This run uses the IHP SG13G2 PDK with a modified .lib file. The gates' delay, capacitance and power values were changed, so the results differ from those of the original IHP SG13G2. The other PDK files (.lef, .gds, wire RC) are unchanged.

===== src/rtl/tx_buf_pkg.sv =====
// Shared types and defaults for the TX data buffer: launch FSM state encoding
// and the default FIFO geometry.
package tx_buf_pkg;

    localparam int DEPTH_DEFAULT = 8;
    localparam int DW_DEFAULT    = 8;

    typedef enum logic [1:0] {
        IDLE      = 2'd0,
        WAIT_BUSY = 2'd1,
        WAIT_DONE = 2'd2
    } tx_state_e;

endpackage


===== src/rtl/tx_buf_fifo.sv =====
// Circular FIFO behind the TX launch logic: storage, wrapping pointers and
// occupancy flags derived from the registered count.
module tx_buf_fifo
    import tx_buf_pkg::*;
#(
    parameter int DEPTH = DEPTH_DEFAULT,
    parameter int DW    = DW_DEFAULT,
    parameter int CW    = $clog2(DEPTH + 1)
) (
    input  logic          CLK,
    input  logic          RST,
    input  logic          wr_en,
    input  logic [DW-1:0] wr_data,
    input  logic          rd_en,
    output logic [DW-1:0] rd_data,
    output logic [CW-1:0] count,
    output logic          full,
    output logic          empty
);

    localparam int AW = (DEPTH > 1) ? $clog2(DEPTH) : 1;

    logic [DW-1:0] mem [DEPTH];
    logic [AW-1:0] wr_ptr;
    logic [AW-1:0] rd_ptr;
    logic          push;
    logic          pop;

    assign full    = (count == CW'(DEPTH));
    assign empty   = (count == '0);
    assign push    = wr_en && !full;
    assign pop     = rd_en && !empty;
    assign rd_data = mem[rd_ptr];

    // NOTE: the storage array has no reset; its contents are only read once
    // count says they were written, so resetting it would buy nothing.
    always_ff @(posedge CLK) begin
        if (push) begin
            mem[wr_ptr] <= wr_data;
        end
    end

    // Pointers wrap naturally because DEPTH is a power of two.
    always_ff @(posedge CLK or negedge RST) begin
        if (!RST) begin
            wr_ptr <= '0;
            rd_ptr <= '0;
            count  <= '0;
        end else begin
            if (push) begin
                wr_ptr <= wr_ptr + AW'(1);
            end
            if (pop) begin
                rd_ptr <= rd_ptr + AW'(1);
            end
            case ({push, pop})
                2'b10:   count <= count + CW'(1);
                2'b01:   count <= count - CW'(1);
                default: count <= count;
            endcase
        end
    end

endmodule


===== src/rtl/tx_data_buffer.sv =====
// Host-to-TX byte buffer: FIFO plus a launch FSM handshaking on TX_BUSY.
// Optional sticky overflow flag enabled by defining TX_BUF_OVF_EN.
module tx_data_buffer
    import tx_buf_pkg::*;
#(
    parameter int DEPTH = DEPTH_DEFAULT,
    parameter int DW    = DW_DEFAULT
) (
    input  logic                         CLK,
    input  logic                         RST,
    input  logic [DW-1:0]                WR_DATA,
    input  logic                         WR_EN,
    input  logic                         TX_BUSY,
    output logic [DW-1:0]                P_DATA,
    output logic                         DATA_VALID,
    output logic                         FULL,
    output logic                         EMPTY,
    output logic [$clog2(DEPTH+1)-1:0]   COUNT,
    output logic                         OVF,
    input  logic                         OVF_CLR
);

    localparam int CW = $clog2(DEPTH + 1);

    tx_state_e     state;
    logic          launch;
    logic [DW-1:0] head;

    // A launch pops the head in the same edge it is copied to P_DATA.
    assign launch = (state == IDLE) && !EMPTY;

    tx_buf_fifo #(
        .DEPTH (DEPTH),
        .DW    (DW),
        .CW    (CW)
    ) u_fifo (
        .CLK     (CLK),
        .RST     (RST),
        .wr_en   (WR_EN),
        .wr_data (WR_DATA),
        .rd_en   (launch),
        .rd_data (head),
        .count   (COUNT),
        .full    (FULL),
        .empty   (EMPTY)
    );

    // NOTE: sequential state uses non-blocking assignments so every register
    // samples the pre-edge values regardless of statement order.
    always_ff @(posedge CLK or negedge RST) begin
        if (!RST) begin
            state      <= IDLE;
            P_DATA     <= '0;
            DATA_VALID <= 1'b0;
        end else begin
            case (state)
                IDLE: begin
                    if (launch) begin
                        P_DATA     <= head;
                        DATA_VALID <= 1'b1;
                        state      <= WAIT_BUSY;
                    end else begin
                        DATA_VALID <= 1'b0;
                    end
                end
                WAIT_BUSY: begin
                    DATA_VALID <= 1'b0;
                    if (TX_BUSY) begin
                        state <= WAIT_DONE;
                    end
                end
                WAIT_DONE: begin
                    DATA_VALID <= 1'b0;
                    if (!TX_BUSY) begin
                        state <= IDLE;
                    end
                end
                default: begin
                    DATA_VALID <= 1'b0;
                    state      <= IDLE;
                end
            endcase
        end
    end

`ifdef TX_BUF_OVF_EN
    // A drop in the same cycle as a clear keeps the flag set.
    always_ff @(posedge CLK or negedge RST) begin
        if (!RST) begin
            OVF <= 1'b0;
        end else if (WR_EN && FULL) begin
            OVF <= 1'b1;
        end else if (OVF_CLR) begin
            OVF <= 1'b0;
        end
    end
`else
    logic unused_ovf_clr;
    assign unused_ovf_clr = OVF_CLR;
    assign OVF            = 1'b0;
`endif

endmodule


===== config.mk =====
export PLATFORM = ihp-sg13g2
export DESIGN_NAME = tx_data_buffer
export DESIGN_NICKNAME = d
export VERILOG_FILES = /design/src/rtl/tx_buf_pkg.sv /design/src/rtl/tx_buf_fifo.sv /design/src/rtl/tx_data_buffer.sv
export SDC_FILE = /design/constraint.sdc
export NUM_CORES = 1
export LEC_CHECK = 0
export BUFFER_PORTS_ARGS = -buffer_cell sg13g2_buf_2
export CAP_MARGIN = 20
export CORE_AREA = 22 22 167 170
export DETAILED_ROUTE_END_ITERATION = 8
export DIE_AREA = 0 0 189 192
export GPL_TIMING_DRIVEN = 0
export HOLD_SLACK_MARGIN = 0.08
export LIB_FILES = /design/modified/sg13g2_stdcell_typ_1p20V_25C.lib
export SYNTH_ARGS = -nofsm -noshare
export SYNTH_HDL_FRONTEND = slang
export SYNTH_SLANG_ARGS = --single-unit

===== constraint.sdc =====
create_clock -name CLK -period 2.75 [get_ports CLK]
set_clock_uncertainty 0.15 [all_clocks]
set_input_delay 0.1375 -clock CLK [delete_from_list [all_inputs] [get_ports CLK]]
set_output_delay 0.1375 -clock CLK [all_outputs]
set_load 0.005 [all_outputs]

===== ihp-sg13g2_excerpts/config.mk =====
# From ihp-sg13g2/config.mk (excerpt)
# The design's config.mk overrides what is set with ?=.
export DONT_USE_CELLS += \
sg13g2_lgcp_1 \
sg13g2_sighold \
sg13g2_slgcp_1 \
sg13g2_dfrbp_2
export IO_PLACER_V ?= Metal2
export IO_PLACER_H ?= Metal3
export CORE_MARGIN ?= 17.5
export PLACE_DENSITY ?= 0.65
export MIN_ROUTING_LAYER    ?= Metal2
export MAX_ROUTING_LAYER    ?= Metal5

===== ihp-sg13g2_excerpts/tech.lef =====
# From ihp-sg13g2/lef/sg13g2_tech.lef (excerpt)
LAYER Metal2
  TYPE ROUTING ;
  DIRECTION VERTICAL ;
  PITCH 0.48 ;
  WIDTH 0.20 ;
END Metal2
LAYER Metal3
  TYPE ROUTING ;
  DIRECTION HORIZONTAL ;
  PITCH 0.42 ;
  WIDTH 0.20 ;
END Metal3
LAYER Metal4
  TYPE ROUTING ;
  DIRECTION VERTICAL ;
  PITCH 0.48 ;
  WIDTH 0.20 ;
END Metal4
LAYER Metal5
  TYPE ROUTING ;
  DIRECTION HORIZONTAL ;
  PITCH 0.42 ;
  WIDTH 0.20 ;
END Metal5
# From ihp-sg13g2/lef/sg13g2_stdcell.lef (excerpt)
SITE CoreSite
  CLASS CORE ;
  SIZE 0.48 BY 3.78 ;
END CoreSite

===== ihp-sg13g2_excerpts/setRC.tcl =====
# From ihp-sg13g2/setRC.tcl (excerpt)
# kohm/um and pF/um, for estimates until the routed wires are extracted.
set_layer_rc -layer Metal2 -resistance 2.53519E-03 -capacitance 1.69121E-04
set_layer_rc -layer Metal3 -resistance 1.54329E-03 -capacitance 1.82832E-04
set_layer_rc -layer Metal4 -resistance 6.31424E-04 -capacitance 1.66454E-04
set_layer_rc -layer Metal5 -resistance 6.84051E-04 -capacitance 8.57431E-05
set_wire_rc -signal -resistance 2.07259E-03 -capacitance 1.73072E-04
set_wire_rc -clock -resistance 2.48603E-03 -capacitance 1.44812E-04

===== ihp-sg13g2_excerpts/modified/cells.lib =====
/* modified .lib: these are not the original PDK's values */
/* Excerpt of the modified library that the flow read. It holds, for a selection of cell families,
   the type with the most instances after synthesis of run 1. Some cells of the worst setup path
   after synthesis of run 1 are included. Delay tables are given for some arcs of that path, cut to
   the rows and columns near its slews and loads. Where several tables fit an arc's edges, the
   slowest sets its delay; tables that set no delay on this path are left out. Further tables are
   examples, with their first few index points only. Everything else is left out. */
/* /design/modified/sg13g2_stdcell_typ_1p20V_25C.lib (modified) */
library (sg13g2_stdcell_typ_1p20V_25C) {
  delay_model : table_lookup;
  capacitive_load_unit (1,pf);
  leakage_power_unit : "1pW";
  time_unit : "1ns";
  voltage_unit : "1V";
  nom_voltage : 1.2;
  power_lut_template (POWER_7x7ds1) {
    variable_1 : input_transition_time;
    variable_2 : total_output_net_capacitance;
  }
  lu_table_template (TIMING_DELAY_7x7ds1) {
    variable_1 : input_net_transition;
    variable_2 : total_output_net_capacitance;
  }
  power_lut_template (passive_POWER_7x1ds1) {
    variable_1 : input_transition_time;
  }
  cell (sg13g2_a21oi_2) {
    area : 14.5152;
    cell_leakage_power : 187.736;
    pin (Y) {
      direction : "output";
      function : "!((A1*A2)+B1)";
      timing () {
        related_pin : "A2";
        timing_sense : negative_unate;
        timing_type : combinational;
        cell_rise (TIMING_DELAY_7x7ds1) {
          index_1 ("0.0186, 0.0966, 0.174");
          index_2 ("0.001, 0.0468, 0.078");
          values ( \
            "0.0596646, 0.217296, 0.322982", \
            "0.0919019, 0.256062, 0.361896", \
            "0.110606, 0.288628, 0.395545" \
          );
        }
      }
    }
    pin (A1) {
      direction : "input";
      capacitance : 0.00575491;
    }
    pin (A2) {
      direction : "input";
      capacitance : 0.00601948;
    }
    pin (B1) {
      direction : "input";
      capacitance : 0.00558371;
    }
  }
  cell (sg13g2_and2_1) {
    area : 9.072;
    cell_leakage_power : 85.3182;
    pin (X) {
      direction : "output";
      function : "(A*B)";
    }
    pin (A) {
      direction : "input";
      capacitance : 0.00175437;
    }
    pin (B) {
      direction : "input";
      capacitance : 0.00174992;
    }
  }
  cell (sg13g2_and3_1) {
    area : 12.7008;
    pin (X) {
      direction : "output";
      function : "(A*B*C)";
      timing () {
        related_pin : "B";
        timing_sense : positive_unate;
        timing_type : combinational;
        cell_rise (TIMING_DELAY_7x7ds1) {
          index_1 ("0.0186, 0.0966");
          index_2 ("0.001, 0.0234, 0.039");
          values ( \
            "0.110997, 0.195521, 0.244918", \
            "0.145355, 0.230685, 0.280124" \
          );
        }
      }
    }
    pin (A) {
      direction : "input";
      capacitance : 0.00174965;
    }
    pin (B) {
      direction : "input";
      capacitance : 0.00173494;
    }
    pin (C) {
      direction : "input";
      capacitance : 0.00174051;
    }
  }
  cell (sg13g2_buf_2) {
    area : 9.072;
    cell_leakage_power : 199.7;
    pin (X) {
      direction : "output";
      function : "A";
      internal_power () {
        related_pin : "A";
        rise_power (POWER_7x7ds1) {
          index_1 ("0.0186, 0.0966, 0.174");
          index_2 ("0.001, 0.0468, 0.078");
          values ( \
            "0.00796511, 0.00877343, 0.00878655", \
            "0.00774802, 0.00835121, 0.00855055", \
            "0.00780993, 0.00813791, 0.0082214" \
          );
        }
      }
    }
    pin (A) {
      direction : "input";
      capacitance : 0.00277642;
    }
  }
  cell (sg13g2_buf_4) {
    area : 14.5152;
    pin (X) {
      direction : "output";
      function : "A";
      timing () {
        related_pin : "A";
        timing_sense : positive_unate;
        timing_type : combinational;
        cell_rise (TIMING_DELAY_7x7ds1) {
          index_1 ("0.0186, 0.0966, 0.174");
          index_2 ("0.001, 0.0936");
          values ( \
            "0.0708627, 0.146472", \
            "0.112562, 0.189354", \
            "0.142069, 0.221334" \
          );
        }
      }
    }
    pin (A) {
      direction : "input";
      capacitance : 0.00392428;
    }
  }
  cell (sg13g2_dfrbpq_1) {
    area : 48.9888;
    cell_leakage_power : 612.619;
    pin (Q) {
      direction : "output";
      function : "IQ";
      timing () {
        related_pin : "CLK";
        timing_sense : non_unate;
        timing_type : rising_edge;
        cell_rise (TIMING_DELAY_7x7ds1) {
          index_1 ("0.0186, 0.0966");
          index_2 ("0.001, 0.0234, 0.039");
          values ( \
            "0.267294, 0.378861, 0.452931", \
            "0.33154, 0.44409, 0.518359" \
          );
        }
      }
    }
    pin (CLK) {
      direction : "input";
      capacitance : 0.00196647;
      internal_power () {
        rise_power (passive_POWER_7x1ds1) {
          index_1 ("0.0186, 0.0966");
          values ( \
            "0.00850604, 0.00820859" \
          );
        }
      }
    }
    pin (D) {
      direction : "input";
      capacitance : 0.00100793;
    }
    pin (RESET_B) {
      direction : "input";
      capacitance : 0.00361153;
    }
    ff (IQ,IQN) {
      clear : "RESET_B'";
      clocked_on : "CLK";
      next_state : "D";
    }
  }
  cell (sg13g2_inv_1) {
    area : 5.4432;
    cell_leakage_power : 58.593;
    pin (Y) {
      direction : "output";
      function : "!(A)";
      timing () {
        related_pin : "A";
        timing_sense : negative_unate;
        timing_type : combinational;
        cell_rise (TIMING_DELAY_7x7ds1) {
          index_1 ("0.0186, 0.0966");
          index_2 ("0.001, 0.0234");
          values ( \
            "0.0361939, 0.149419", \
            "0.0701068, 0.224187" \
          );
        }
      }
    }
    pin (A) {
      direction : "input";
      capacitance : 0.00266673;
    }
  }
  cell (sg13g2_mux2_1) {
    area : 18.144;
    cell_leakage_power : 231.559;
    pin (X) {
      direction : "output";
      function : "(!S*A0)+(S*A1)";
      timing () {
        related_pin : "S";
        timing_sense : negative_unate;
        timing_type : combinational;
        when : "(A0 * !A1)";
        cell_fall (TIMING_DELAY_7x7ds1) {
          index_1 ("0.0186, 0.0966, 0.174");
          index_2 ("0.001, 0.0234");
          values ( \
            "0.177417, 0.261996", \
            "0.22015, 0.304636", \
            "0.24738, 0.331716" \
          );
        }
      }
      internal_power () {
        related_pin : "S";
        rise_power (POWER_7x7ds1) {
          index_1 ("0.0186, 0.0966");
          index_2 ("0.001, 0.0234, 0.039");
          values ( \
            "0.0108014, 0.0112543, 0.011287", \
            "0.0106927, 0.0111226, 0.0111921" \
          );
        }
      }
    }
    pin (A0) {
      direction : "input";
      capacitance : 0.00255811;
    }
    pin (A1) {
      direction : "input";
      capacitance : 0.00265384;
    }
    pin (S) {
      direction : "input";
      capacitance : 0.00464629;
    }
  }
  cell (sg13g2_nand2_1) {
    area : 7.2576;
    cell_leakage_power : 51.1847;
    pin (Y) {
      direction : "output";
      function : "!(A*B)";
      timing () {
        related_pin : "A";
        timing_sense : negative_unate;
        timing_type : combinational;
        cell_rise (TIMING_DELAY_7x7ds1) {
          index_1 ("0.0186, 0.0966, 0.174");
          index_2 ("0.001, 0.0234, 0.039");
          values ( \
            "0.0263529, 0.100758, 0.150911", \
            "0.0506985, 0.150235, 0.202178", \
            "0.062848, 0.189437, 0.247583" \
          );
        }
      }
    }
    pin (A) {
      direction : "input";
      capacitance : 0.00291479;
    }
    pin (B) {
      direction : "input";
      capacitance : 0.0030079;
    }
  }
  cell (sg13g2_nor2_1) {
    area : 7.2576;
    cell_leakage_power : 77.1189;
    pin (Y) {
      direction : "output";
      function : "!(A+B)";
    }
    pin (A) {
      direction : "input";
      capacitance : 0.00316231;
    }
    pin (B) {
      direction : "input";
      capacitance : 0.00303582;
    }
  }
  cell (sg13g2_nor3_2) {
    area : 16.3296;
    pin (Y) {
      direction : "output";
      function : "!(A+B+C)";
      timing () {
        related_pin : "B";
        timing_sense : negative_unate;
        timing_type : combinational;
        cell_fall (TIMING_DELAY_7x7ds1) {
          index_1 ("0.174, 0.3294");
          index_2 ("0.001, 0.0468");
          values ( \
            "0.104188, 0.247395", \
            "0.134936, 0.330127" \
          );
        }
      }
    }
    pin (A) {
      direction : "input";
      capacitance : 0.00599008;
    }
    pin (B) {
      direction : "input";
      capacitance : 0.00598187;
    }
    pin (C) {
      direction : "input";
      capacitance : 0.00579472;
    }
  }
  cell (sg13g2_o21ai_1) {
    area : 9.072;
    cell_leakage_power : 101.312;
    pin (Y) {
      direction : "output";
      function : "!((A1+A2)*B1)";
      timing () {
        related_pin : "A1";
        timing_sense : negative_unate;
        timing_type : combinational;
        cell_rise (TIMING_DELAY_7x7ds1) {
          index_1 ("0.0186, 0.0966, 0.174");
          index_2 ("0.001, 0.0234");
          values ( \
            "0.098257, 0.328732", \
            "0.140162, 0.376367", \
            "0.167409, 0.417135" \
          );
        }
      }
    }
    pin (A1) {
      direction : "input";
      capacitance : 0.00289953;
    }
    pin (A2) {
      direction : "input";
      capacitance : 0.00287292;
    }
    pin (B1) {
      direction : "input";
      capacitance : 0.00276028;
    }
  }
  cell (sg13g2_or3_1) {
    area : 12.7008;
    cell_leakage_power : 134.115;
    pin (X) {
      direction : "output";
      function : "(A+B+C)";
      timing () {
        related_pin : "A";
        timing_sense : positive_unate;
        timing_type : combinational;
        cell_rise (TIMING_DELAY_7x7ds1) {
          index_1 ("0.0186, 0.0966");
          index_2 ("0.001, 0.0234");
          values ( \
            "0.116202, 0.237955", \
            "0.189796, 0.312259" \
          );
        }
      }
    }
    pin (A) {
      direction : "input";
      capacitance : 0.00228292;
    }
    pin (B) {
      direction : "input";
      capacitance : 0.00222431;
    }
    pin (C) {
      direction : "input";
      capacitance : 0.00211471;
    }
  }
  cell (sg13g2_tiehi) {
    area : 7.2576;
    cell_leakage_power : 70.8406;
    pin (L_HI) {
      direction : "output";
      function : "1";
    }
  }
  cell (sg13g2_xnor2_1) {
    area : 14.5152;
    cell_leakage_power : 144.128;
    pin (Y) {
      direction : "output";
      function : "!(A^B)";
      timing () {
        related_pin : "A";
        timing_sense : non_unate;
        timing_type : combinational;
        cell_rise (TIMING_DELAY_7x7ds1) {
          index_1 ("0.0186, 0.0966, 0.174");
          index_2 ("0.001, 0.0234");
          values ( \
            "0.0663632, 0.227426", \
            "0.0999641, 0.266671", \
            "0.120838, 0.300568" \
          );
        }
      }
    }
    pin (A) {
      direction : "input";
      capacitance : 0.00466609;
    }
    pin (B) {
      direction : "input";
      capacitance : 0.0042233;
    }
  }
}

The following results are with the modified .lib, not the original.
### Word-level counts from Yosys, hierarchy flattened

Memory sizes are Yosys's and may differ from the RTL's. A register that Yosys moved wholly into a read port is not among the register bits.
Cells that the tools add are included.

* $add $sub $neg: 4
* equality and inequality tests: 8
* muxes and demuxes: 9
* reductions and logical operators: 11

Operator list (number)
* 4-bit case mux with 2 select lines: 1
* 3-bit by 1-bit adder with 3-bit output, second input constant: 2
* 2-bit 2-to-1 mux: 3
* 2-bit case mux with 3 select lines: 1
* 4-bit by 1-bit adder with 4-bit output, second input constant: 1
* 2-bit by 1-bit == test with 1-bit output, second input constant: 2
* 2-bit == test, second input constant: 2
* 4-bit == test, second input constant: 1
* 4-bit logical NOT: 1
* 1-bit 2-to-1 mux: 4
* 2-bit inequality test, second input constant: 2
* 4-bit by 1-bit subtractor with 4-bit output, second input constant: 1
* 1-bit logical AND: 3
* 1-bit logical NOT: 3
* 3-bit AND reduction: 1
* 2-bit logical NOT: 1
* 2-bit by 1-bit inequality test with 1-bit output, second input constant: 1
* 2-bit AND reduction: 1
* 2-bit nonzero test: 1

* flip-flop bits (word level): 13
* memory bits (writable): 64
* input port bits: 13
* output and inout bits: 16
* word-level logic and storage cells: 38
* memories kept: 1

Memories
* u_fifo.mem: depth 8, width 8, read ports 1, clocked after memory_dff 1, wr ports 1, line tx_buf_fifo.sv:23 `logic [DW-1:0] mem [DEPTH];`

### Longest topological paths before layout

Gate-level depths: netlist of run 1.

* depth in word-level cells: 6
* mapped depth: 7
* depth with buffers taken out: 4

### Modules after synthesis

A second synthesis of run 1 with hierarchy kept.

* cells, all modules: 257
* area total of the unflattened synthesis: 7018.1 um2

Modules (own cells, without submodules)
* tx_buf_fifo: instances 1, cells each 231, area each 6252.4 um2, seq. area each 3625.2 um2
* tx_data_buffer: instances 1, cells each 26, area each 765.7 um2, seq. area each 538.9 um2

### Worst setup path after synthesis of run 1

No wires, ideal clock.

* path type: register to register
* start: register u_fifo.count[1]
* end: memory u_fifo.mem[2][0] (netlist bit)
* library setup time: 0.213 ns
* arrival: 1.278 ns
* data required time: 2.387 ns
* slack: 1.109 ns
* stages on the path, launching flop included: 7
* buffers on the path: 2
* period minus slack after synthesis: 1.641 ns
* cells stage by stage: dfrbpq_1 -> nor3_2 -> a21oi_2 -> buf_4 -> and3_1 -> buf_2 -> mux2_1

* word-level cells in the longest chain between the ends: 5

RTL lines
* start, declared: line tx_buf_fifo.sv:16 `output logic [CW-1:0] count,`
* start signal, assigned: line tx_buf_fifo.sv:57 `2'b10: count <= count + CW'(1);`
* start signal, assigned: line tx_buf_fifo.sv:58 `2'b01: count <= count - CW'(1);`
* start signal, assigned: line tx_buf_fifo.sv:59 `default: count <= count;`
* 4-bit == test: line tx_buf_fifo.sv:29 `assign full = (count == CW'(DEPTH));`
* 1-bit logical NOT: line tx_buf_fifo.sv:31 `assign push = wr_en && !full;`
* 1-bit logical AND: line tx_buf_fifo.sv:31
* 1-bit 2-to-1 mux: line tx_buf_fifo.sv:38 `if (push) begin`
* 1-bit 2-to-1 mux (not written as such): line tx_buf_fifo.sv:39 `mem[wr_ptr] <= wr_data;`
* end, declared: line tx_buf_fifo.sv:23

Every way passes these cells.

### Worst setup path in the final report of run 1

* start: register u_fifo.count[0]
* end: memory u_fifo.mem[6][6] (netlist bit)

The elaborated chain is that of the path after synthesis.

### Use of the excerpt's cells after synthesis of run 1

Instances and area
* mux2_1: number 107, area 1941.4 um2
* dfrbpq_1: number 85, area 4164.0 um2
* buf_2: number 10, area 90.7 um2
* xnor2_1: number 6, area 87.1 um2
* o21ai_1: number 6, area 54.4 um2
* nand2_1: number 6, area 43.5 um2
* inv_1: number 6, area 32.7 um2
* and2_1: number 5, area 45.4 um2
* nor2_1: number 4, area 29.0 um2
* buf_4: number 3, area 43.5 um2
* and3_1: number 2, area 25.4 um2
* nor3_2: number 1, area 16.3 um2
* a21oi_2: number 1, area 14.5 um2
* or3_1: number 1, area 12.7 um2
* tiehi: number 1, area 7.3 um2
* other types (14): number 38, area 644.1 um2
* total: number 282, area 7252.2 um2

### Cell delays on the worst setup path before layout of run 1

No wires, ideal clock.

* path type: register to register
* launch clock arrival: 0.0000 ns

Arc by arc
* dfrbpq_1: arc CLK->Q, edges rise->rise, input transition 0.0000 ns, output load 0.0344 pF, arc delay 0.4156 ns, output arrival 0.4156 ns
* nor3_2: arc B->Y, edges rise->fall, input transition 0.2518 ns, output load 0.0076 pF, arc delay 0.1441 ns, output arrival 0.5597 ns
* a21oi_2: arc A2->Y, edges fall->rise, input transition 0.0981 ns, output load 0.0090 pF, arc delay 0.1210 ns, output arrival 0.6807 ns
* buf_4: arc A->X, edges rise->rise, input transition 0.0816 ns, output load 0.0310 pF, arc delay 0.1293 ns, output arrival 0.8100 ns
* and3_1: arc B->X, edges rise->rise, input transition 0.0496 ns, output load 0.0028 pF, arc delay 0.1316 ns, output arrival 0.9416 ns
* buf_2: arc A->X, edges rise->rise, input transition 0.0389 ns, output load 0.0375 pF, arc delay 0.1219 ns, output arrival 1.0635 ns
* mux2_1: arc S->X, edges rise->fall, input transition 0.0863 ns, output load 0.0010 pF, arc delay 0.2146 ns, output arrival 1.2781 ns

* arrival: 1.2781 ns
* data required time: 2.3873 ns
* slack: 1.1092 ns

The following results are with the modified .lib, not the original.
==> reports/results.ini, run 1 <==
[synthesis]
seq_area_frac_synth_pct=57.4
yosysWarningCount=1
avgSynthCellArea_um2=25.7
syn_inst=282
ys_ff_latch=85
syn_area_um2=7250
yosysUniqueCellTypes=29

[layout]
nFillCells=1181
stdcell_area_um2=9020
antenna_cells=0
multi_input_area_um2=2810
fin_nets=426
final-seq-area_um2=4160
drive_above_1_share_pct=14.5
area_delta_synth_final_pct=24.4

[placement]
place_hpwl_mm=8.61
gp_congestion=0.493
port_buffers=26
dpl-instance-area_um2=8050

[worst_setup_path]
critPathKind=flip-flop to flip-flop
path_common_cell=buf_1
cp_slowest_cell=dfrbpq_1
endpoint_kind=flip-flop
start_kind=flip-flop
path_buf_inv=5
crit_path_cell_trace=buf_16 > buf_1 > nor3_2 > a21oi_2 > buf_4 > buf_1 > and3_1 > buf_2 > mux2_1
critical_path.max_stage_delay_ns=0.39
r2r_cells=9
worstPathMaxFanout=8
r2r_start=u_fifo.count[0]$_DFFE_PN0P_
r2r_slack_ns=0.51
crit_arrival_ns=2.18
worstPathRequired_ns=2.69
worstReg2RegEnd=u_fifo.mem[6][6]$_DFFE_PP_
crit_family=buffers and inverters

[timing]
fin_setup_tns_ns=0
worstMarginPinSlew_ns=0.395
finalSetupViolCount=0
grt_setup_unrepaired=false
fin_crit_ns=2.24
finalCritPeriodShare_pct=81.5
drv_fanout=1
hold_viol=0
max_slew_margin_pct=84.2
clock.fmax_ghz=0.446
drv_slew=0

[flow_run]
drv_cap=0

[clock_tree]
cts_setup_buffers=0
cts_tree=built
postCtsResizedCells=0
numCtsBuffers=17
cts_buffer_depth=2
clkLatencyLatePin_ns=0.30
clkTransAtPathRegs_ns=0.03
cts.htree.levels=4
clockRootBuffer=buf_8
clock-sinks=85
cts_hold_buf=9

[routing]
via_count=2384
wirelength_mm=12.3
drc=0
drt_iter0_markers=96
wl_per_cell_um=29.1
drtPass1Iterations=5
drtAntennaViolNets=0
via_per_inst=5.65

[power]
power_density_nw_per_um2=545
peakVddDrop_v=0.00664
leakagePower_nw=962

[floorplanning]
dieArea_um2=36300
die_h_um=192
rows=38
core_um2=20800
tapCellCount=0
pin_count=29
start_util_pct=34.9
die_w_um=189

[global_routing]
grt_pass1_wl_mm=19.1
grt_pass1_vias=2673
grt_usage_pct=4.84
grt_overflow=0
antenna_found_initial=0
grt_start_max_net_pins=17

[min_path]
min_from=WR_EN
hold_path.class=input pin to flip-flop
holdPathEnd=u_fifo.count[3]$_DFFE_PN0P_
min_path_cells=4

[status]
status=complete, but fails checks
violations=fanout limit

worst max path at each step:
| stage | to | slack (ns) | from | cells after the start |
|---|---|---|---|---|
| floorplan | u_fifo.mem[2][0]$_DFFE_PP_ | 1.11 | u_fifo.count[1]$_DFFE_PN0P_ | 6 |
| global placement | u_fifo.mem[7][2]$_DFFE_PP_ | 0.79 | u_fifo.count[1]$_DFFE_PN0P_ | 5 |
| detailed placement | u_fifo.mem[6][6]$_DFFE_PP_ | 0.51 | u_fifo.count[0]$_DFFE_PN0P_ | 9 |
| CTS | u_fifo.mem[6][6]$_DFFE_PP_ | 0.49 | u_fifo.count[0]$_DFFE_PN0P_ | 9 |
| global route | u_fifo.mem[6][6]$_DFFE_PP_ | 0.34 | u_fifo.count[0]$_DFFE_PN0P_ | 9 |
| finish | u_fifo.mem[6][6]$_DFFE_PP_ | 0.51 | u_fifo.count[0]$_DFFE_PN0P_ | 9 |
kinds of logic after synthesis:
kind of cell | Yosys count | synth area share, %
mux | 115 | 31.0
flops | 85 | 57.4
simple gates | 37 | 5.03
buf+inv | 27 | 3.63
xor+xnor | 9 | 1.80
compound gates | 7 | 0.951
other cells | 2 | 0.200
per-layer routing:
layer   global-route usage (%)  wire length (um)  vias to the layer above
Metal5                       0                 0                        -
Metal4                       0                79                        0
Metal3                    7.68              5600                       16
Metal2                    12.2              6600                     1075
Metal1                       -                 -                     1293
layout by cell type (no fill, tap or decap), types with 8 or more instances in the layout:
cell / n
tiehi: 64
buf_1: 32
dlygate4sd3_1: 9
mux4_1: 8
buf_16: 17
buf_2: 36
dfrbpq_1: 85
mux2_1: 107
layout make-up:
type                            instances  area share, %
Tie cell                               65           5.23
Sequential cell                        85           46.1
Buffer                                 21           2.55
Clock buffer                           28           9.19
Multi-Input combinational cell        168           31.1
Timing Repair Buffer                   49           5.37
Inverter                                6          0.362
cell usage after synthesis, drive strengths merged:
cell type | instances | area share (%)
nand2 | 6 | 0.60
xnor2 | 6 | 1.2
nor4 | 2 | 0.45
nand4 | 4 | 0.60
nand3 | 5 | 0.63
or3 | 1 | 0.18
nor2 | 5 | 0.55
o21ai | 6 | 0.75
tiehi | 1 | 0.10
nor3 | 4 | 0.60
and3 | 2 | 0.35
nor2b | 1 | 0.13
and4 | 1 | 0.20
a21oi | 1 | 0.20
and2 | 5 | 0.63
inv | 6 | 0.45
buf | 21 | 3.2
tielo | 1 | 0.10
dfrbpq | 85 | 57
or2 | 1 | 0.13
mux2 | 107 | 27
mux4 | 8 | 4.2
xor2 | 3 | 0.60
sequential cells by signal (all words and copies together) (netlist names):
register / count
u_fifo.count: 4
u_fifo.mem: 64
P_DATA: 8
DATA_VALID: 1
u_fifo.rd_ptr: 3
u_fifo.wr_ptr: 3
state: 2
worst register-to-register path: stages, from the launching register on:
cell	delay, ns
dfrbpq_1	0.39
buf_16	0.12
buf_1	0.17
nor3_2	0.15
a21oi_2	0.13
buf_4	0.12
buf_1	0.16
and3_1	0.18
buf_2	0.19
mux2_1	0.26
through the flow:
| stage | hold slack [ns] | std cells | utilization (%) | power (mW) | setup slack, ns |
|---|---|---|---|---|---|
| global route | 0.155 | 422 | 43.5 | 5.18 | 0.338 |
| floorplan | 0.105 | 345 | - | 3.40 | 1.11 |
| finish | 0.147 | 422 | 43.5 | 4.92 | 0.510 |
| detailed placement | 0.182 | 385 | 38.8 | 3.83 | 0.511 |
| global placement | 0.179 | 371 | 38.3 | 3.74 | 0.791 |
| CTS | 0.133 | 422 | 43.5 | 4.97 | 0.489 |
report_power, final:
part           switching, mW  internal [mW]
Sequential             0.200           1.95
Combinational          0.572           1.08
Clock                  0.364          0.750
Total                   1.14           3.78
No activity file was read; power rests on OpenSTA's default activity.
==> run 2: changes to the inputs <==
--- a/config.mk
+++ b/config.mk
@@ -5,6 +5,7 @@
 export SDC_FILE = /design/constraint.sdc
 export NUM_CORES = 1
 export LEC_CHECK = 0
+export ABC_AREA = 1
 export BUFFER_PORTS_ARGS = -buffer_cell sg13g2_buf_2
 export CAP_MARGIN = 20
 export CORE_AREA = 22 22 167 170
==> constraint.sdc (replaced) <==
create_clock -name CLK -period 2 [get_ports CLK]
set_clock_uncertainty 0.15 [all_clocks]
set_input_delay 0.1 -clock CLK [delete_from_list [all_inputs] [get_ports CLK]]
set_output_delay 0.1 -clock CLK [all_outputs]
set_load 0.005 [all_outputs]
The following results are with the modified .lib, not the original.
==> reports/results.ini, run 2 <==
[worst_setup_path]
crit_arrival_ns=1.66  ; -0.52 ns
cp-startpoint=u_fifo.count[1]$_DFFE_PN0P_
crit_path_cell_trace=nor2_2 > nand3_1 > buf_1 > buf_2 > buf_2 > buf_1 > buf_1 > buf_1 > buf_1 > buf_1 > buf_2 > inv_2 > buf_2
worstPathRequired_ns=1.75  ; -0.94 ns
crit_family=buffers and inverters
r2r_start=u_fifo.count[2]$_DFFE_PN0P_
r2r_cells=10  ; +1
cp_slowest_cell=dfrbpq_2
endpoint_kind=output port
start_kind=flip-flop
r2r_slack_ns=0.12  ; -0.39 ns
worstReg2RegEnd=u_fifo.mem[3][4]$_DFFE_PP_
worstPathMaxFanout=4  ; -4
critical_path.max_stage_delay_ns=0.33  ; -0.06 ns
critPathKind=flip-flop to output port
path_common_cell=buf_1
path_buf_inv=11  ; +6

[power]
p_seq_share_pct=46.3  ; +2.6 points
power_density_nw_per_um2=662  ; +21%
clkPwrFrac_pct=24.8  ; +2.1 points
leakagePower_nw=911  ; -5.2%
combinationalPowerShare_pct=28.9  ; -4.7 points
p_sw_share_pct=30.8  ; +7.7 points
p_sw_mw=1.91  ; +69%
peakVddDrop_v=0.0220  ; +230%
p_int_mw=4.30  ; +14%

[status]
status=complete, but fails checks
violations=fanout limit

[routing]
wirelength_mm=14.9  ; +21%
drtAntennaViolNets=0  ; unchanged
wl_per_cell_um=23.6  ; -19%
drt_iter0_markers=176  ; +83%
via_count=3416  ; +43%
dr_wl_metal3_mm=6.47  ; +16%
drt-metal2-wl_mm=7.89  ; +20%
drc=0  ; unchanged
drtPass1Iterations=4  ; -1
via_per_inst=5.42  ; -4.0%
wl_metal4_um=491  ; +520%

[global_routing]
antenna_found_initial=0  ; unchanged
grt_pass1_vias=3455  ; +29%
grt_usage_pct=5.66  ; +0.82 points
grt_start_max_net_pins=17  ; unchanged
grt_overflow=0  ; unchanged
grt_pass1_wl_mm=22.9  ; +20%

[clock_tree]
numCtsBuffers=17  ; unchanged
clkLatencyLatePin_ns=0.30  ; about the same
cts_tree=built
cts.htree.levels=4  ; unchanged
cts_buffer_depth=2  ; unchanged
clkTransAtPathRegs_ns=0.03  ; about the same
clockRootBuffer=buf_8
clock-sinks=85  ; unchanged

[layout]
multi_input_area_um2=2690  ; -4.1%
stdcell_area_um2=9400  ; +4.1%
mostFrequentLayoutCell=nand2_1
fin_nets=634  ; +49%
area_delta_synth_final_pct=30.2
largest_reg_flops=64  ; unchanged
top_regs=u_fifo.mem (64), P_DATA (8), u_fifo.count (4)
nFillCells=1229  ; +4.1%
antenna_cells=0  ; unchanged
final-seq-area_um2=4170  ; +0.26%
top_register=u_fifo.mem
drive_above_1_share_pct=15.7  ; +1.3 points
final_cell_mix=nand2_1 (143), dfrbpq_1 (79), tiehi (64)

[placement]
gp_congestion=0.498  ; +0.99%
dpl-instance-area_um2=8050  ; about the same
place_hpwl_mm=10.8  ; +26%
port_buffers=26  ; unchanged

[synthesis]
seq_area_frac_synth_pct=57.7  ; +0.27 points
avgSynthCellArea_um2=15.9  ; -38%
yosysTopAreaCellShare_pct=57.7  ; +0.27 points
yosysUniqueCellTypes=25  ; -14%
syn_area_um2=7220  ; -0.48%
yosysWarningCount=1  ; unchanged
synth_area_leaders=dfrbpq_1 (58%), nand2_1 (15%), o21ai_1 (7.5%)
yosysTopAreaCell=dfrbpq_1
synth.top_cells.by_count=nand2_1 (145), dfrbpq_1 (85), o21ai_1 (60)
ys_ff_latch=85  ; unchanged
synth_ff_type=dfrbpq_1
syn_inst=454  ; +61%
yosysMostFrequentCell=nand2_1

[timing]
finalSetupViolCount=0  ; unchanged
hold_ws_ns=0.241  ; +0.0941 ns
hold_viol=0  ; unchanged
drv_slew=0  ; unchanged
fin_crit_ns=1.91
clock.fmax_ghz=0.524
max_slew_margin_pct=81.5  ; -2.7 points
worstMarginPinSlew_ns=0.463  ; +0.0683 ns
finalCritPeriodShare_pct=95.4
drv_fanout=1  ; unchanged
grt_setup_unrepaired=true

[flow_run]
drv_cap=0  ; unchanged

[floorplanning]
die_w_um=189  ; unchanged
dieArea_um2=36300  ; unchanged
rows=38  ; unchanged
core_um2=20800  ; unchanged
start_util_pct=34.8  ; -0.17 points
tapCellCount=0  ; unchanged
die_h_um=192  ; unchanged
pin_count=29  ; unchanged

[min_path]
hold_path.class=input pin to flip-flop
min_from=WR_DATA[7]
holdPathEnd=u_fifo.mem[1][7]$_DFFE_PP_
min_path_cells=4  ; unchanged

run 2: cell types whose count changed in the layout (fill, tap and decap cells not counted), moves of 8 or more:
| cell | previous run | this run |
|---|---|---|
| nand2_1 | 6 | 143 |
| inv_4 | 0 | 8 |
| mux4_1 | 8 | 0 |
| mux2_1 | 107 | 0 |
| buf_2 | 36 | 44 |
| nand3_1 | 5 | 31 |
| inv_1 | 6 | 24 |
| nand2_2 | 0 | 9 |
| buf_1 | 32 | 53 |
| o21ai_1 | 6 | 60 |
| nand2b_1 | 0 | 27 |
| nand4_1 | 4 | 15 |
run 2: layout make-up:
class	count	share of cell area, %
clock buffers	28	8.82
tie cells	65	5.02
flip-flops and latches	85	44.4
inverters	36	2.63
plain buffers	18	1.54
multi-input cells	313	28.7
repair buffers	85	8.88
run 2: timing repair:
action,4_1_cts,5_1_grt
hold buffers,11,0
cloned,0,0
setup buffers,21,10
endpoints found under the setup margin,75,64
pin swaps,5,9
gates resized for setup,16,27
hold endpoints to repair,26,0
run 2: cell families (layout without fill, tap and decap cells):
logic type                count (synthesis)  count (layout)  synth area share [%]
and+or+nand+nor                         242             242                  27.6
buffers and inverters                    54             167                  4.93
DFF                                      85              85                  57.7
xor gates and xnor gates                  7               7                  1.41
AOI/OAI and AO/OA                        64              64                  8.14
other                                     2              65                 0.201
run 2: worst register-to-register path, stage delays in order (launching register included):
cell and delay (ns):
dfrbpq_2 0.36, inv_4 0.08, nand3_1 0.09, nand2_2 0.13, inv_4 0.09, nand2_2 0.14, inv_4 0.10, nand2_2 0.09
buf_2 0.11, buf_2 0.13, o21ai_1 0.16
run 2: how the worst max path moves through the flow:
| stage | to | slack [ns] | cells past startpoint |
|---|---|---|---|
| after floorplan | u_fifo.mem[5][3]$_DFFE_PP_ | 0.23 | 8 |
| after global placement | P_DATA[6]$_DFFE_PN0P_ | -0.38 | 7 |
| after detailed placement | P_DATA[6]$_DFFE_PN0P_ | -0.51 | 8 |
| after CTS | EMPTY | -0.04 | 15 |
| after global routing | EMPTY | -0.05 | 13 |
| final | EMPTY | 0.09 | 13 |
run 2: layer usage:
metal	track usage, %	up-vias	part of all wire [%]
Metal5	0	-	0.25
Metal2	13.9	1526	53
Metal1	-	1816	-
Metal4	0.113	2	3.3
Metal3	9.23	72	43
run 2: through the flow:
step | cells | setup TNS (ns) | util (%) | power [mW] | worst slack (ns)
after floorplan | 517 | 0 | - | 3.83 | 0.227
after global placement | 543 | -4.13 | 38.1 | 4.37 | -0.383
after detailed placement | 562 | -11.19 | 38.8 | 4.50 | -0.508
after CTS | 622 | -0.0405 | 44.6 | 6.16 | -0.0405
after global routing | 630 | -0.0510 | 45.3 | 6.61 | -0.0510
final | 630 | 0 | 45.3 | 6.22 | 0.0910
run 2: power groups by stage:
stage / combinational [mW] / clock [mW] / sequential, mW
after floorplan: 1.01 / 0 / 2.82
after global placement: 1.50 / 0 / 2.87
after detailed placement: 1.62 / 0 / 2.88
after CTS: 1.72 / 1.56 / 2.88
after global routing: 2.05 / 1.63 / 2.94
final: 1.80 / 1.54 / 2.88
==> run 3: changes to the inputs <==
==> constraint.sdc (replaced) <==
create_clock -name CLK -period 1.98 [get_ports CLK]
set_clock_uncertainty 0.15 [all_clocks]
set_input_delay 0.099 -clock CLK [delete_from_list [all_inputs] [get_ports CLK]]
set_output_delay 0.099 -clock CLK [all_outputs]
set_load 0.005 [all_outputs]
The following results are with the modified .lib, not the original.
==> reports/results.ini, run 3 (synthesized netlist as in run 2, its figures left out) <==
[status]
status=complete, but fails checks
violations=fanout limit

[clock_tree]
cts_buffer_depth=2  ; unchanged
clockRootBuffer=buf_8
numCtsBuffers=17  ; unchanged
clkLatencyLatePin_ns=0.30  ; about the same
clock-sinks=85  ; unchanged
clkTransAtPathRegs_ns=0.03  ; about the same
cts_tree=built
cts.htree.levels=4  ; unchanged

[timing]
fin_crit_ns=1.89
fin_setup_tns_ns=0  ; unchanged
worstMarginPinSlew_ns=0.460  ; -0.00315 ns
clock.fmax_ghz=0.530
drv_slew=0  ; unchanged
drv_fanout=1  ; unchanged
hold_ws_ns=0.240  ; -0.00150 ns
finalCritPeriodShare_pct=95.3
finalSetupViolCount=0  ; unchanged
hold_viol=0  ; unchanged
max_slew_margin_pct=81.7  ; +0.13 points

[layout]
fin_nets=626  ; -1.3%
top_register=u_fifo.mem
top_regs=u_fifo.mem (64), P_DATA (8), u_fifo.count (4)
area_delta_synth_final_pct=29.2
final_cell_mix=nand2_1 (143), dfrbpq_1 (79), tiehi (64)
antenna_cells=0  ; unchanged
largest_reg_flops=64  ; unchanged
mostFrequentLayoutCell=nand2_1
nFillCells=1241  ; +0.98%
stdcell_area_um2=9320  ; -0.77%
drive_above_1_share_pct=15.1  ; -0.60 points

[global_routing]
grt_pass1_wl_mm=22.7  ; -1.2%
grt_usage_pct=5.59  ; -0.062 points
grt_overflow=0  ; unchanged
grt_start_max_net_pins=17  ; unchanged
antenna_found_initial=0  ; unchanged
grt_pass1_vias=3400  ; -1.6%

[flow_run]
drv_cap=0  ; unchanged

[floorplanning]
pin_count=29  ; unchanged
die_h_um=192  ; unchanged
tapCellCount=0  ; unchanged
die_w_um=189  ; unchanged
start_util_pct=34.8  ; unchanged
rows=38  ; unchanged
core_um2=20800  ; unchanged
dieArea_um2=36300  ; unchanged

[routing]
via_count=3392  ; -0.70%
dr_wl_metal3_mm=6.48  ; +0.17%
drc=0  ; unchanged
wl_metal4_um=568  ; +16%
drt-metal2-wl_mm=7.76  ; -1.7%
wirelength_mm=14.8  ; -0.56%
drt_iter0_markers=178  ; +1.1%
via_per_inst=5.45  ; +0.57%
drtAntennaViolNets=0  ; unchanged
drtPass1Iterations=6  ; +2
top_layer=Metal4
wl_per_cell_um=23.8  ; +0.71%

[placement]
place_hpwl_mm=10.8  ; unchanged
gp_congestion=0.498  ; unchanged
port_buffers=26  ; unchanged
dpl-instance-area_um2=8050  ; unchanged

[worst_setup_path]
r2r_cells=10  ; unchanged
crit_arrival_ns=1.78  ; +0.12 ns
r2r_slack_ns=0.09  ; -0.03 ns
cp-startpoint=u_fifo.count[2]$_DFFE_PN0P_
worstReg2RegEnd=u_fifo.mem[3][4]$_DFFE_PP_
worstPathRequired_ns=1.88  ; +0.13 ns
worstPathMaxFanout=8  ; +4
endpoint_kind=flip-flop
cp-endpoint=u_fifo.mem[3][4]$_DFFE_PP_
critPathKind=flip-flop to flip-flop
start_kind=flip-flop
r2r_start=u_fifo.count[2]$_DFFE_PN0P_

[power]
peakVddDrop_v=0.0222  ; +1.0%
finalPower_mw=6.25  ; +0.57%
leakagePower_nw=913  ; +0.22%
power_density_nw_per_um2=670  ; +1.4%

[min_path]
hold_path.class=input pin to flip-flop

[run 3: cell count changes in the layout (fill, tap and decap cells not counted)]
cell   delta
buf_4     -1
inv_2     -2
buf_2     -2
inv_1     +2
buf_1     -5
[run 3: worst min-delay path by stage]
stage / end / from / cells after the start
6_report: u_fifo.mem[1][7]$_DFFE_PP_ / WR_DATA[7] / 4
4_1_cts: u_fifo.mem[1][7]$_DFFE_PP_ / WR_DATA[7] / 4
3_3_place_gp: u_fifo.mem[1][4]$_DFFE_PP_ / WR_DATA[4] / 3
5_1_grt: u_fifo.mem[1][4]$_DFFE_PP_ / WR_DATA[4] / 4
3_5_place_dp: u_fifo.mem[1][7]$_DFFE_PP_ / WR_DATA[7] / 3
2_1_floorplan: u_fifo.mem[0][0]$_DFFE_PP_ / WR_DATA[0] / 2
[run 3: where the power goes]
part / switching [mW] / internal (mW)
clock: 0.510 / 1.04
combinational: 1.15 / 0.635
sequential: 0.267 / 2.65
total: 1.92 / 4.33
[run 3: layout make-up]
cell class | instances | area, um2 | area share, %
plain buffers | 18 | 145 | 1.56
inverters | 36 | 243 | 2.61
clock buffers | 28 | 829 | 8.89
tie cells | 65 | 472 | 5.06
flip-flops and latches | 85 | 4170 | 44.8
repair buffers | 77 | 766 | 8.21
multi-input cells | 313 | 2690 | 28.9
[run 3: per-layer routing]
| layer | GRT usage [%] | vias to the layer above |
|---|---|---|
| Metal3 | 9.12 | 75 |
| Metal2 | 13.6 | 1520 |
| Metal1 | - | 1797 |
| Metal5 | 0 | - |
| Metal4 | 0.175 | 0 |
[run 3: worst max-delay path: stages, from the launching register on]
cell      delay (ns)
dfrbpq_2        0.36
inv_4           0.08
nand3_1         0.10
nand2_2         0.14
inv_4           0.09
nand2_2         0.14
inv_4           0.10
nand2_2         0.09
buf_2           0.11
buf_2           0.12
o21ai_1         0.15
[run 3: metrics by stage]
stage          setup slack [ns]  util [%]  instances
6_report                 0.0935      44.9        622
5_1_grt                 -0.0356      44.9        622
4_1_cts                  0.0235      44.3        613
3_5_place_dp             -0.528      38.8        562
3_3_place_gp             -0.403      38.1        543
2_1_floorplan             0.207         -        517
[run 3: what timing repair did]
action                                 4_1_cts  5_1_grt
endpoints found under the hold margin       26        0
setup buffers                               12        9
cloned                                       0        0
hold buffers                                11        0
setup endpoints to repair                   75       62
pin swaps                                    3        6
gates resized for setup                     17       20
